--- config.mk ---
export PLATFORM = ihp-sg13g2
export DESIGN_NAME = fifo_rd_stream
export DESIGN_NICKNAME = d
export VERILOG_FILES = /design/src/rtl/fifo_pkg.sv /design/src/rtl/fifo_rd_stream_skid.sv /design/src/rtl/fifo_rd_stream.sv
export SDC_FILE = /design/constraint.sdc
export NUM_CORES = 1
export LEC_CHECK = 0
export BUFFER_PORTS_ARGS = -buffer_cell sg13g2_buf_4
export CELL_PAD_IN_SITES_DETAIL_PLACEMENT = 0
export CELL_PAD_IN_SITES_GLOBAL_PLACEMENT = 1
export CORE_MARGIN = 30
export CORE_UTILIZATION = 49
export CTS_CLUSTER_SIZE = 6
export DETAILED_ROUTE_END_ITERATION = 7
export GPL_TIMING_DRIVEN = 0
export HOLD_SLACK_MARGIN = 0.1
export PLACE_DENSITY_LB_ADDON = 0.12
export SLEW_MARGIN = 20
export SYNTH_ARGS = -nofsm -noshare
export SYNTH_HDL_FRONTEND = slang
export SYNTH_SLANG_ARGS = --single-unit
--- constraint.sdc ---
create_clock -name rd_clk -period 3.3 [get_ports rd_clk]
set_input_delay 0 -clock rd_clk [delete_from_list [all_inputs] [get_ports rd_clk]]
set_output_delay 0 -clock rd_clk [all_outputs]
set_load 0.005 [all_outputs]
--- src/rtl/fifo_pkg.sv ---
// Shared types and helpers for the FIFO read-side stream.
// Holds the consumer state encoding and the counter sizing helper.
package fifo_pkg;

  typedef enum logic {
    ST_STREAM = 1'b0,
    ST_FLUSH  = 1'b1
  } state_e;

  localparam int DROP_W = 16;

  function automatic int clog2(input int v);
    int r;
    r = 0;
    for (int i = 0; i < 31; i++) begin
      if ((1 << i) < v) r = i + 1;
    end
    return r;
  endfunction

endpackage

--- src/rtl/fifo_rd_stream_skid.sv ---
// Two-entry skid buffer: OUT drives the stream, SKID absorbs one
// word while the consumer stalls.
module skid_buf2 #(
  parameter int W = 33
) (
  input  logic         clk,
  input  logic         rst,
  input  logic         clr,
  input  logic         push,
  input  logic [W-1:0] push_data,
  input  logic         pop,
  output logic [W-1:0] out_data,
  output logic         out_valid,
  output logic [1:0]   cnt
);

  logic [W-1:0] r_out;
  logic [W-1:0] r_skid;
  logic [1:0]   r_cnt;
  logic         r_valid;

  logic [W-1:0] w_out_nxt;
  logic [W-1:0] w_skid_nxt;
  logic [1:0]   w_cnt_nxt;

  always_comb begin
    w_out_nxt  = r_out;
    w_skid_nxt = r_skid;
    w_cnt_nxt  = r_cnt;
    unique case (r_cnt)
      2'd0: begin
        if (push) begin
          w_out_nxt = push_data;
          w_cnt_nxt = 2'd1;
        end
      end
      2'd1: begin
        if (pop && push) begin
          w_out_nxt = push_data;
        end else if (pop) begin
          w_cnt_nxt = 2'd0;
        end else if (push) begin
          w_skid_nxt = push_data;
          w_cnt_nxt  = 2'd2;
        end
      end
      2'd2: begin
        // SKID is older than anything arriving now
        if (pop) begin
          w_out_nxt = r_skid;
          if (push) w_skid_nxt = push_data;
          else      w_cnt_nxt  = 2'd1;
        end
      end
      default: begin
        w_cnt_nxt = 2'd0;
      end
    endcase
  end

  always_ff @(posedge clk) begin
    if (rst) begin
      r_out   <= '0;
      r_skid  <= '0;
      r_cnt   <= 2'd0;
      r_valid <= 1'b0;
    end else if (clr) begin
      r_cnt   <= 2'd0;
      r_valid <= 1'b0;
    end else begin
      r_out   <= w_out_nxt;
      r_skid  <= w_skid_nxt;
      r_cnt   <= w_cnt_nxt;
      r_valid <= (w_cnt_nxt != 2'd0);
    end
  end

  assign out_data  = r_out;
  assign out_valid = r_valid;
  assign cnt       = r_cnt;

endmodule

--- src/rtl/fifo_rd_stream.sv ---
// Read-domain consumer: pops a FWFT FIFO into a registered stream,
// tags burst ends, and drains the FIFO on a flush command.
module fifo_rd_stream
  import fifo_pkg::*;
#(
  parameter int WIDTH       = 32,
  parameter int BURST_LEN   = 8,
  parameter int CNT_W       = 3,
  parameter int FLUSH_QUIET = 4
) (
  input  logic              rd_clk,
  input  logic              rd_reset,
  input  logic [WIDTH-1:0]  fifo_data,
  input  logic              fifo_empty,
  output logic              fifo_rd_en,
  output logic [WIDTH-1:0]  m_data,
  output logic              m_valid,
  input  logic              m_ready,
  output logic              m_last,
  input  logic              flush_req,
  output logic              flush_busy,
  output logic [DROP_W-1:0] drop_cnt
);

  localparam int QW = clog2(FLUSH_QUIET + 1);
  localparam logic [CNT_W-1:0] LAST_POS  = CNT_W'(BURST_LEN - 1);
  localparam logic [QW-1:0]    QUIET_END = QW'(FLUSH_QUIET - 1);

  generate
    if (BURST_LEN < 2 || clog2(BURST_LEN) > CNT_W || FLUSH_QUIET < 1) begin : g_bad_cfg
      $error("fifo_rd_stream: invalid BURST_LEN/CNT_W/FLUSH_QUIET");
    end
  endgenerate

  state_e            r_state;
  logic [CNT_W-1:0]  r_pop_cnt;
  logic [QW-1:0]     r_quiet;
  logic [DROP_W-1:0] r_drop;

  logic              w_flushing;
  logic              w_pop;
  logic              w_push;
  logic              w_xfer;
  logic [1:0]        w_cnt;
  logic              w_valid;
  logic [WIDTH:0]    w_out;
  logic [2:0]        w_drop_inc;
  logic [DROP_W:0]   w_drop_sum;

  assign w_flushing = (r_state == ST_FLUSH);
  assign w_xfer     = w_valid && m_ready;
  assign w_push     = w_pop && !w_flushing && !flush_req;

  always_comb begin
    w_pop = 1'b0;
    if (!rd_reset) begin
      unique case (r_state)
        ST_FLUSH:  w_pop = !fifo_empty;
        default:   w_pop = !fifo_empty && (w_cnt != 2'd2);
      endcase
    end
  end

  // Entering flush drops whatever the consumer did not take this cycle
  always_comb begin
    w_drop_inc = 3'd0;
    if (w_flushing) begin
      w_drop_inc = {2'b00, w_pop};
    end else if (flush_req) begin
      w_drop_inc = {1'b0, w_cnt} - {2'b00, w_xfer} + {2'b00, w_pop};
    end
  end

  assign w_drop_sum = {1'b0, r_drop} + (DROP_W + 1)'(w_drop_inc);

  always_ff @(posedge rd_clk) begin
    if (rd_reset) begin
      r_state   <= ST_STREAM;
      r_pop_cnt <= '0;
      r_quiet   <= '0;
      r_drop    <= '0;
    end else begin
      r_drop <= w_drop_sum[DROP_W] ? '1 : w_drop_sum[DROP_W-1:0];
      if (flush_req) begin
        r_state   <= ST_FLUSH;
        r_quiet   <= '0;
        r_pop_cnt <= '0;
      end else if (w_flushing) begin
        if (!fifo_empty) begin
          r_quiet <= '0;
        end else if (r_quiet == QUIET_END) begin
          r_state <= ST_STREAM;
          r_quiet <= '0;
        end else begin
          r_quiet <= r_quiet + 1'b1;
        end
      end else if (w_push) begin
        r_pop_cnt <= (r_pop_cnt == LAST_POS) ? '0 : r_pop_cnt + 1'b1;
      end
    end
  end

  skid_buf2 #(
    .W (WIDTH + 1)
  ) u_skid (
    .clk       (rd_clk),
    .rst       (rd_reset),
    .clr       (flush_req),
    .push      (w_push),
    .push_data ({(r_pop_cnt == LAST_POS), fifo_data}),
    .pop       (w_xfer),
    .out_data  (w_out),
    .out_valid (w_valid),
    .cnt       (w_cnt)
  );

  assign fifo_rd_en = w_pop;
  assign m_data     = w_out[WIDTH-1:0];
  assign m_last     = w_out[WIDTH];
  assign m_valid    = w_valid;
  assign flush_busy = w_flushing;
  assign drop_cnt   = r_drop;

endmodule

==> impl_metrics.csv, run 1 <==
group,metric,value,unit
outcome,status,"finished with violations",
outcome,violations,"fanout limit",
worst_setup_path,worstSetupPathType,"reg2out",
clock_network,clock_path_buffers,2,
sta,drv_fanout,1,
worst_hold_path,min_path_type,"in2reg",
layout,multi_input_area,3966,um2
sta,relSlewSlack,0.8675,
worst_setup_path,r2r_slack,1.43,ns
grt,grt_util_metal3,0.1073,
clock_network,root_buffer,"buf_4",
clock_network,clk_latency,0.33,ns
worst_setup_path,arrival,1.97,ns
floorplan,num_rows,35,
layout,fin_util,0.6802,
route,firstDrtPassIters,5,
clock_network,hold_buffers,36,
worst_setup_path,max_stage_delay,0.29,ns
synth,synth.distinct_cells,37,
synth,ys_seq_area_frac,0.5014,
power_and_ir_drop,power.internal,0.001997,W
grt,grt_max_degree,17,
route,vias_per_cell,5.507,
layout,diodes,0,
layout,regArea,4507,um2
power_and_ir_drop,swShare,0.1555,
placed_design,dp_hpwl,15700,um
clock_network,path_clk_slew,0.04,ns
sta,fin_crit_sh,0.5969,
worst_hold_path,holdPathEnd,"flush_busy$_SDFF_PP0_",
synth,synth_seq_cells,92,
sta,final_hold_viol_count,0,
clock_network,numCtsBuffers,17,
sta,fin_skew,0.004070,ns
floorplan,dieHeight,195.4,um
route,drc,0,
clock_network,cts-htree-levels,4,
sta,rsz0062_at_grt,"no",
sta,max_freq,507.7,MHz
synth,syn_area,8989,um2
worst_setup_path,worstPathRequired,3.30,ns
power_and_ir_drop,p_leak,437.0,nW
layout,final_cell_mix,"buf_4, dfrbpq_1, tiehi",
grt,grt_pass1_vias,4599,
placed_design,io_buffers,86,
route,detail-route-antenna-nets,0,
grt,top_usage_layer,"Metal2",
grt,metal4_usage,0,
route,routedWlPerCell,23.93,um
worst_setup_path,crit_top_cell,"buf_1",
floorplan,start_util,0.5037,
clock_network,cts_setup_buffers,0,
layout,final_net_count,856,
worst_setup_path,cp_max_fo,8,
placed_design,gp_congestion,0.5305,
worst_setup_path,slowest_stage,"buf_1",
worst_setup_path,worst_r2r_startpoint,"u_skid.cnt[1]$_SDFF_PP0_",
grt,antenna_found_initial,0,
floorplan,fp.coreArea,17840,um2
worst_setup_path,reg2regPathDepth,12,
clock_network,cts.sinks,92,
worst_setup_path,crit_start,"u_skid.cnt[1]$_SDFF_PP0_",
route,totalWireLength,19650,um
worst_setup_path,reg2reg_to,"drop_cnt[14]$_SDFF_PP0_",
route,num_vias,4521,
sta,setup_viol,0,
synth,yosysWarnings,1,
worst_setup_path,startpoint_type,"flip-flop",
clock_network,ctsResizeCount,0,
sta,fin_crit,1.970,ns
power_and_ir_drop,switchingPower,0.0003677,W
power_and_ir_drop,vdd_drop_max,2413,uV
worst_hold_path,min_path_cells,4,
sta,drv_slew,0,
floorplan,io_pins,89,
flow_run,maxCapViolCount,0,
floorplan,die_area,38200,um2
worst_setup_path,critPathCaptureType,"output pin",
layout,syn2layout_area_growth,35.04,%
route,drtIter0Drc,246,
layout,fillers,854,
grt,grtUsageTotal,0.06974,
power_and_ir_drop,combPwrFrac,0.075,
power_and_ir_drop,clkPwrFrac,0.273,
worst_hold_path,worstHoldStart,"flush_req",
grt,grt_overflow,0,
floorplan,nWellTaps,0,
power_and_ir_drop,pwr-share-seq,0.652,
clock_network,cts_tree,"built",
grt,grt_pass1_wl,31080,um
floorplan,dieWidth,195.4,um
layout,drive_gt1_frac,0.1669,
sta,fin_tns_setup,0,ns
grt,use_metal2,0.1796,
power_and_ir_drop,power-per-cell-area,194.9,nW/um2
synth,syn_area_per_cell,16.22,um2
sta,tightest_slew,0.3323,ns
synth,syn_inst,554,
worst_setup_path,critical_path.cell_chain,"buf_8 -> buf_1 -> nor2b_2 -> buf_1 -> buf_1 -> buf_1 -> buf_1 -> a21oi_1 -> buf_4",
==> how the worst max path moves through the flow <==
stage / to / slack, ns
2_1_floorplan: drop_cnt[10]$_SDFF_PP0_ / 1.90
3_3_place_gp: drop_cnt[7]$_SDFF_PP0_ / 1.70
3_5_place_dp: u_skid.out_data[21]$_SDFFE_PP0P_ / 1.45
4_1_cts: fifo_rd_en / 1.31
5_1_grt: fifo_rd_en / 1.19
6_report: fifo_rd_en / 1.33
==> flip-flops by register name, indices dropped and copies added (netlist names) <==
register          cells
u_skid.out_data      33
u_skid.cnt            2
r_quiet               3
drop_cnt             16
r_pop_cnt             3
u_skid.out_valid      1
u_skid.r_skid        33
flush_busy            1
==> power by group through the flow <==
stage | clock network [W] | logic [W] | registers [W]
CTS | 0.000667 | 0.000177 | 0.00154
global placement | 0 | 0.000140 | 0.00156
finish | 0.000647 | 0.000177 | 0.00154
floorplan | 0 | 0.0000770 | 0.00156
detailed placement | 0 | 0.000148 | 0.00156
global route | 0.000703 | 0.000195 | 0.00154
==> critical path, delay by kind of cell, from the launching register on <==
kind | cells | cell delay, ns
buf+inv | 7 | 1.13
compound gates | 1 | 0.14
flops | 1 | 0.19
simple gates | 1 | 0.18
==> layer usage <==
metal,wire [um],vias up
Metal4,344,0
Metal1,-,2401
Metal3,8422,76
Metal2,10880,2044
Metal5,0,-
==> metrics by stage <==
| step | total power [W] | cells | setup slack (ns) | hold WS [ns] | area (um2) |
|---|---|---|---|---|---|
| after floorplan | 0.001633 | 645 | 1.902 | 0.1058 | 9649 |
| after CTS | 0.002385 | 821 | 1.313 | 0.2072 | 12140 |
| after global placement | 0.001698 | 731 | 1.702 | 0.1738 | 10900 |
| after detailed placement | 0.001707 | 764 | 1.455 | 0.1796 | 11140 |
| final | 0.002365 | 821 | 1.330 | 0.2241 | 12140 |
| after global routing | 0.002439 | 821 | 1.191 | 0.2067 | 12140 |
==> area by class of cell <==
cell class / count / area share
Buffer: 43 / 0.03513
Clock buffer: 17 / 0.03229
Clock inverter: 4 / 0.001794
Inverter: 15 / 0.006726
Multi-Input combinational cell: 403 / 0.3268
Sequential cell: 92 / 0.3713
Tie cell: 92 / 0.05501
Timing Repair Buffer: 155 / 0.1710
==> Yosys cell counts <==
cell type,number,area (um2)
dfrbpq_1,92,4507
or2_1,9,81.65
and2_1,6,54.43
buf_8,1,23.59
nand3_1,18,163.3
xnor2_1,5,72.58
nor2_1,83,602.4
buf_1,23,166.9
or4_1,3,43.55
nor2_2,3,32.66
a21o_1,5,63.50
buf_16,1,45.36
buf_2,13,117.9
nor3_2,1,16.33
nand2_2,3,32.66
a221oi_1,7,101.6
a22oi_1,3,32.55
xor2_1,2,29.03
nand3b_1,5,63.50
nand4_1,4,43.55
nand2b_1,1,9.072
o21ai_1,19,172.4
tiehi,1,7.258
mux2_1,39,707.6
nor4_1,2,21.77
nor2b_2,1,12.70
and3_1,2,25.40
and4_1,2,29.03
nor3_1,37,335.7
nor2b_1,4,36.29
inv_1,15,81.65
a21oi_1,50,453.6
or3_1,2,25.40
a21oi_2,2,29.03
nor4_2,4,87.09
nand2_1,81,587.9
buf_4,5,72.58
==> logic make-up after synthesis <==
| family | after synthesis | share of synthesized area |
|---|---|---|
| XOR/XNOR | 7 | 0.01130 |
| flip-flops | 92 | 0.5014 |
| other | 1 | 0.0008074 |
| AO/OA/AOI/OAI | 86 | 0.09486 |
| buffers and inverters | 58 | 0.05652 |
| AND/OR/NAND/NOR | 271 | 0.2564 |
| multiplexers | 39 | 0.07873 |
Power figures use the tool's default switching activity.
==> run 2, diff against run 1 <==
ABC_AREA = 1   (was not set)
CORE_UTILIZATION = 40   (was 49)
clock period = 1.75 ns   (was 3.3 ns; I/O delays follow)
==> impl_metrics.csv, run 2 <==
group,metric,value,unit
placed_design,place_ws,-0.6932,ns
worst_setup_path,startpoint_type,"flip-flop",
placed_design,io_buffers,87,
route,routedWlPerCell,23.40,um
grt,grt_max_degree,17,
synth,syn_inst,520,
outcome,violations,"fanout limit, setup timing",
synth,syn_area_per_cell,15.70,um2
route,num_vias,4360,
synth,yosysWarnings,1,
floorplan,start_util,0.4094,
floorplan,dieHeight,202.9,um
clock_network,root_buffer,"buf_8",
route,detail-route-antenna-nets,0,
sta,rsz0062_at_grt,"yes",
floorplan,io_pins,89,
clock_network,cts_tree,"built",
worst_setup_path,crit_start,"u_skid.cnt[0]$_SDFF_PP0_",
clock_network,path_clk_slew,0.03,ns
layout,stdcell_area,12260,um2
layout,final_net_count,864,
worst_setup_path,worstPathRequired,1.92,ns
sta,setup_viol,16,
placed_design,gp_congestion,0.5132,
sta,hold-worst-slack,0.1299,ns
layout,fin_util,0.6147,
power_and_ir_drop,power-per-cell-area,431.5,nW/um2
grt,grtUsageTotal,0.06429,
synth,synth_ff_type,"dfrbpq_1",
floorplan,fp.coreArea,19940,um2
outcome,status,"finished with violations",
clock_network,cts.sinks,92,
grt,grt_pass1_wl,30660,um
worst_setup_path,worstSetupPathType,"reg2reg",
worst_setup_path,reg2regPathDepth,24,
layout,final_cell_mix,"a21oi_1, tiehi, buf_4",
synth,synth_most_common_cell,"a21oi_1",
power_and_ir_drop,total_power,0.005289,W
power_and_ir_drop,p_leak,568.8,nW
synth,synth_top_area_cell,"dfrbpq_1",
sta,fin_crit_sh,1.218,
synth,synth.area.top_cells,"dfrbpq_1, a21oi_1, o21ai_1, nor2_1, inv_1",
worst_setup_path,reg2reg_to,"drop_cnt[4]$_SDFF_PP0_",
synth,ys_top_cells_by_count,"a21oi_1, dfrbpq_1, o21ai_1",
clock_network,numCtsBuffers,17,
sta,relSlewSlack,0.9012,
layout,fillers,1054,
placed_design,dp_hpwl,15050,um
sta,fin_skew,0.002590,ns
synth,yosysTopAreaCellShare,0.5521,
worst_setup_path,arrival,2.30,ns
grt,antenna_found_initial,0,
worst_setup_path,critPathCaptureType,"flip-flop",
power_and_ir_drop,vdd_drop_max,23440,uV
sta,drv_fanout,1,
worst_setup_path,worst_r2r_startpoint,"u_skid.cnt[0]$_SDFF_PP0_",
worst_hold_path,min_path_type,"in2reg",
route,totalWireLength,19660,um
worst_setup_path,critPathCapture,"drop_cnt[4]$_SDFF_PP0_",
route,drc,0,
route,drtIter0Drc,174,
clock_network,clk_latency,0.29,ns
sta,tightest_slew,0.2477,ns
sta,max_freq,469.3,MHz
sta,drv_slew,0,
grt,grt_overflow,0,
synth,synth_seq_cells,92,
synth,ys_seq_area_frac,0.5521,
layout,diodes,0,
grt,grt_pass1_vias,4646,
synth,syn_area,8163,um2
worst_setup_path,cp_max_fo,4,
layout,layout_commonest_cell,"a21oi_1",
synth,synth.distinct_cells,25,
sta,final_hold_viol_count,0,
floorplan,die_area,41150,um2
worst_setup_path,r2r_slack,-0.38,ns
floorplan,dieWidth,202.9,um
route,vias_per_cell,5.190,
layout,syn2layout_area_growth,50.14,%
clock_network,cts-htree-levels,4,
floorplan,nWellTaps,0,
placed_design,postPlaceCellArea,10310,um2
floorplan,num_rows,37,
route,firstDrtPassIters,4,
flow_run,maxCapViolCount,0,
sta,finalWorstSetupSlack,-0.3807,ns
layout,drive_gt1_frac,0.2036,
sta,fin_crit,2.131,ns
clock_network,clock_path_buffers,2,
==> run 2: final cells by class <==
class	count	area (um2)	share of cell area
plain buffers	32	277.6	0.02265
clock buffers	28	829.2	0.06765
clock inverters	4	21.77	0.001776
inverters	67	381.0	0.03109
multi-input cells	328	3026	0.2469
flip-flops and latches	92	4514	0.3683
tie cells	92	667.7	0.05448
repair buffers	197	2538	0.2071
==> run 2: logic make-up after synthesis <==
group | after synthesis | share of synthesized area
DFF | 92 | 0.5521
AOI/OAI and AO/OA | 202 | 0.2320
other | 1 | 0.0008891
xor gates and xnor gates | 8 | 0.01423
buffers and inverters | 99 | 0.07868
and+or+nand+nor | 118 | 0.1220
==> run 2: critical path, stage by stage (launching register included) <==
cell	delay, ns
dfrbpq_2	0.20
inv_4	0.03
nand3_1	0.07
buf_4	0.10
nand2_2	0.03
nand3_1	0.12
buf_2	0.11
nand2_2	0.04
nand3_1	0.12
nor2_2	0.10
buf_2	0.10
a21oi_2	0.04
nor2b_2	0.06
nor2b_2	0.04
buf_1	0.07
buf_1	0.07
buf_1	0.07
buf_1	0.06
buf_1	0.06
buf_1	0.06
buf_1	0.06
buf_1	0.09
o21ai_1	0.13
nand2b_1	0.09
a21oi_2	0.08
==> run 2: worst min-delay path by stage <==
stage	from	to	slack [ns]	cells after the start
global route	rd_reset	drop_cnt[5]$_SDFF_PP0_	0.14	4
floorplan	fifo_empty	fifo_rd_en	0.04	1
detailed placement	rd_reset	drop_cnt[2]$_SDFF_PP0_	0.14	2
global placement	fifo_data[23]	u_skid.r_skid[23]$_SDFFE_PP0P_	0.21	3
finish	rd_reset	drop_cnt[5]$_SDFF_PP0_	0.13	4
CTS	rd_reset	drop_cnt[5]$_SDFF_PP0_	0.12	4
==> run 2: through the flow <==
step,instances,setup TNS (ns)
after floorplan,611,-1.256
after global placement,698,-8.407
after detailed placement,729,-21.05
after CTS,835,-4.601
after global routing,840,-8.944
final,840,-5.186
==> run 2: power by group <==
part | internal [W] | switching, W | total, W
Combinational | 0.000149 | 0.000133 | 0.000281
Clock | 0.00144 | 0.000665 | 0.00211
Sequential | 0.00289 | 0.0000125 | 0.00290
Total | 0.00448 | 0.000810 | 0.00529
==> run 2: repair_timing <==
item | CTS | global route
pin swaps | 22 | 20
hold endpoints to repair | 80 | 0
setup endpoints to repair | 41 | 71
hold buffers | 38 | 0
setup buffers | 40 | 7
resized for setup | 24 | 18
==> run 2: layer usage <==
metal   wire length, um  vias up  GRT usage
Metal3             8228       74    0.09808
Metal4              491        2  0.0008440
Metal1                -     2352          -
Metal2            10930     1932     0.1656
Metal5                1        -          0
==> run 3, diff against run 2 <==
CELL_PAD_IN_SITES_DETAIL_PLACEMENT = 2   (was 0)
CELL_PAD_IN_SITES_GLOBAL_PLACEMENT = 2   (was 1)
CORE_UTILIZATION = 33   (was 40)
==> impl_metrics.csv, run 3 (synthesis gave the netlist of run 2 again) <==
group,metric,value,unit
floorplan,die_area,47210,um2
route,totalWireLength,24110,um
sta,drv_fanout,1,
sta,setup_viol,16,
floorplan,fp.coreArea,24330,um2
worst_setup_path,arrival,2.43,ns
grt,grt_pass1_vias,4898,
layout,final_net_count,869,
sta,drv_slew,0,
sta,fin_skew,0.006930,ns
worst_setup_path,crit_top_cell,"nand2_2",
worst_setup_path,worstSetupPathType,"reg2reg",
grt,grt_pass1_wl,35990,um
sta,rsz0062_at_grt,"yes",
power_and_ir_drop,power-per-cell-area,429.0,nW/um2
route,routedWlPerCell,28.53,um
clock_network,cts.sinks,92,
placed_design,gp_congestion,0.5135,
worst_setup_path,slowest_stage,"dfrbpq_2",
worst_setup_path,reg2regPathDepth,22,
route,wl_metal2,14640,um
grt,grt_max_degree,17,
worst_hold_path,min_path_cells,6,
layout,layout_commonest_cell,"a21oi_1",
layout,drive_gt1_frac,0.2130,
layout,fillers,1547,
worst_setup_path,critPathCaptureType,"flip-flop",
worst_setup_path,critical_path.cell_chain,"inv_4 -> nand3_1 -> buf_4 -> nand2_2 -> nand3_1 -> buf_1 -> nand2_2 -> nand3_1 -> nor2_2 -> inv_1 -> o21ai_1 -> nand2_2 -> nand2_2 -> nand4_1 -> buf_1 -> nor3_2 -> nand3_1 -> nor3_2 -> nand2_2 -> buf_8 -> buf_16 -> a21oi_2",
route,detail-route-antenna-nets,0,
worst_setup_path,max_stage_delay,0.20,ns
placed_design,place_ws,-0.8311,ns
floorplan,io_pins,89,
sta,relSlewSlack,0.8965,
power_and_ir_drop,total_power,0.005339,W
layout,multi_input_area,3065,um2
layout,diodes,0,
power_and_ir_drop,p_leak,815.6,nW
clock_network,root_buffer,"buf_8",
clock_network,cts-htree-levels,4,
route,num_vias,4488,
placed_design,dp_hpwl,18040,um
grt,antenna_found_initial,0,
worst_setup_path,worstPathRequired,1.92,ns
floorplan,num_rows,41,
worst_setup_path,startpoint_type,"flip-flop",
floorplan,nWellTaps,0,
route,firstDrtPassIters,4,
worst_hold_path,min_path_type,"in2reg",
floorplan,start_util,0.3356,
placed_design,io_buffers,87,
outcome,status,"finished with violations",
flow_run,maxCapViolCount,0,
clock_network,path_clk_slew,0.03,ns
floorplan,dieHeight,217.3,um
sta,fin_crit,2.261,ns
sta,finalWorstSetupSlack,-0.5113,ns
grt,grt_overflow,0,
clock_network,numCtsBuffers,17,
sta,fin_crit_sh,1.292,
clock_network,cts_tree,"built",
grt,grtUsageTotal,0.06711,
layout,regArea,4514,um2
sta,max_freq,442.2,MHz
power_and_ir_drop,vdd_drop_max,7890,uV
layout,syn2layout_area_growth,52.46,%
floorplan,dieWidth,217.3,um
layout,final_cell_mix,"a21oi_1, buf_4, tiehi",
worst_setup_path,cp_max_fo,8,
route,wl_metal3,9294,um
route,drc,0,
sta,tightest_slew,0.2596,ns
route,wl_metal4,176,um
route,vias_per_cell,5.311,
clock_network,clock_path_buffers,2,
route,drtIter0Drc,162,
layout,fin_util,0.5116,
outcome,violations,"fanout limit, setup timing",
sta,final_hold_viol_count,0,
clock_network,clk_latency,0.30,ns
==> run 3: changes by cell type in the layout (fill, tap and decap cells not counted), sizes merged <==
cell / previous run / this run
dlygate4sd3: 38 / 42
buf: 219 / 220
==> run 3: metal layers <==
layer | track usage | vias to the layer above | share of wire
Metal5 | 0 | - | 0
Metal4 | 0 | 0 | 0.0073
Metal3 | 0.09612 | 35 | 0.39
Metal2 | 0.1817 | 2091 | 0.61
Metal1 | - | 2362 | -
==> run 3: where the power goes <==
group	switching [W]	total (W)	internal (W)
combinational	0.000145	0.000304	0.000159
sequential	0.0000136	0.00290	0.00288
clock	0.000690	0.00214	0.00145
==> run 3: what timing repair did <==
item,in CTS,in global routing
hold buffers,42,1
endpoints found under the setup margin,58,75
hold endpoints to repair,79,9
resized for setup,35,27
setup buffers,36,15
pin swaps,24,29
==> run 3: area by class of cell <==
type	count	share of cell area
Inverter	67	0.03062
Tie cell	92	0.05365
Sequential cell	92	0.3627
Timing Repair Buffer	202	0.2126
Buffer	32	0.02581
Clock inverter	4	0.001750
Multi-Input combinational cell	328	0.2462
Clock buffer	28	0.06663
==> run 3: stage by stage <==
step                      area, um2  setup TNS [ns]  std cells  hold slack [ns]
after floorplan                8825          -1.256        611          0.03542
after global placement        10090          -11.18        698           0.2171
after detailed placement      10310          -29.97        729           0.1451
after CTS                     12260          -8.521        838           0.1262
after global routing          12450          -12.06        845           0.1522
final                         12450          -7.634        845           0.1419
==> run 3: critical path: cells and delay by family, from the launching register on <==
kind	cells	cell delay, ns
AOI/OAI and AO/OA	2	0.12
buffers and inverters	7	0.59
DFF	1	0.20
and+or+nand+nor	13	1.22
==> run 3: path summary, 6_finish.rpt <==
kind	start	to	slack [ns]
max	u_skid.cnt[0]$_SDFF_PP0_	drop_cnt[9]$_SDFF_PP0_	-0.51
min	flush_req	drop_cnt[0]$_SDFF_PP0_	0.14
max reg2reg	u_skid.cnt[0]$_SDFF_PP0_	drop_cnt[9]$_SDFF_PP0_	-0.51
min reg2reg	r_quiet[2]$_SDFFE_PP0P_	r_quiet[2]$_SDFFE_PP0P_	0.28
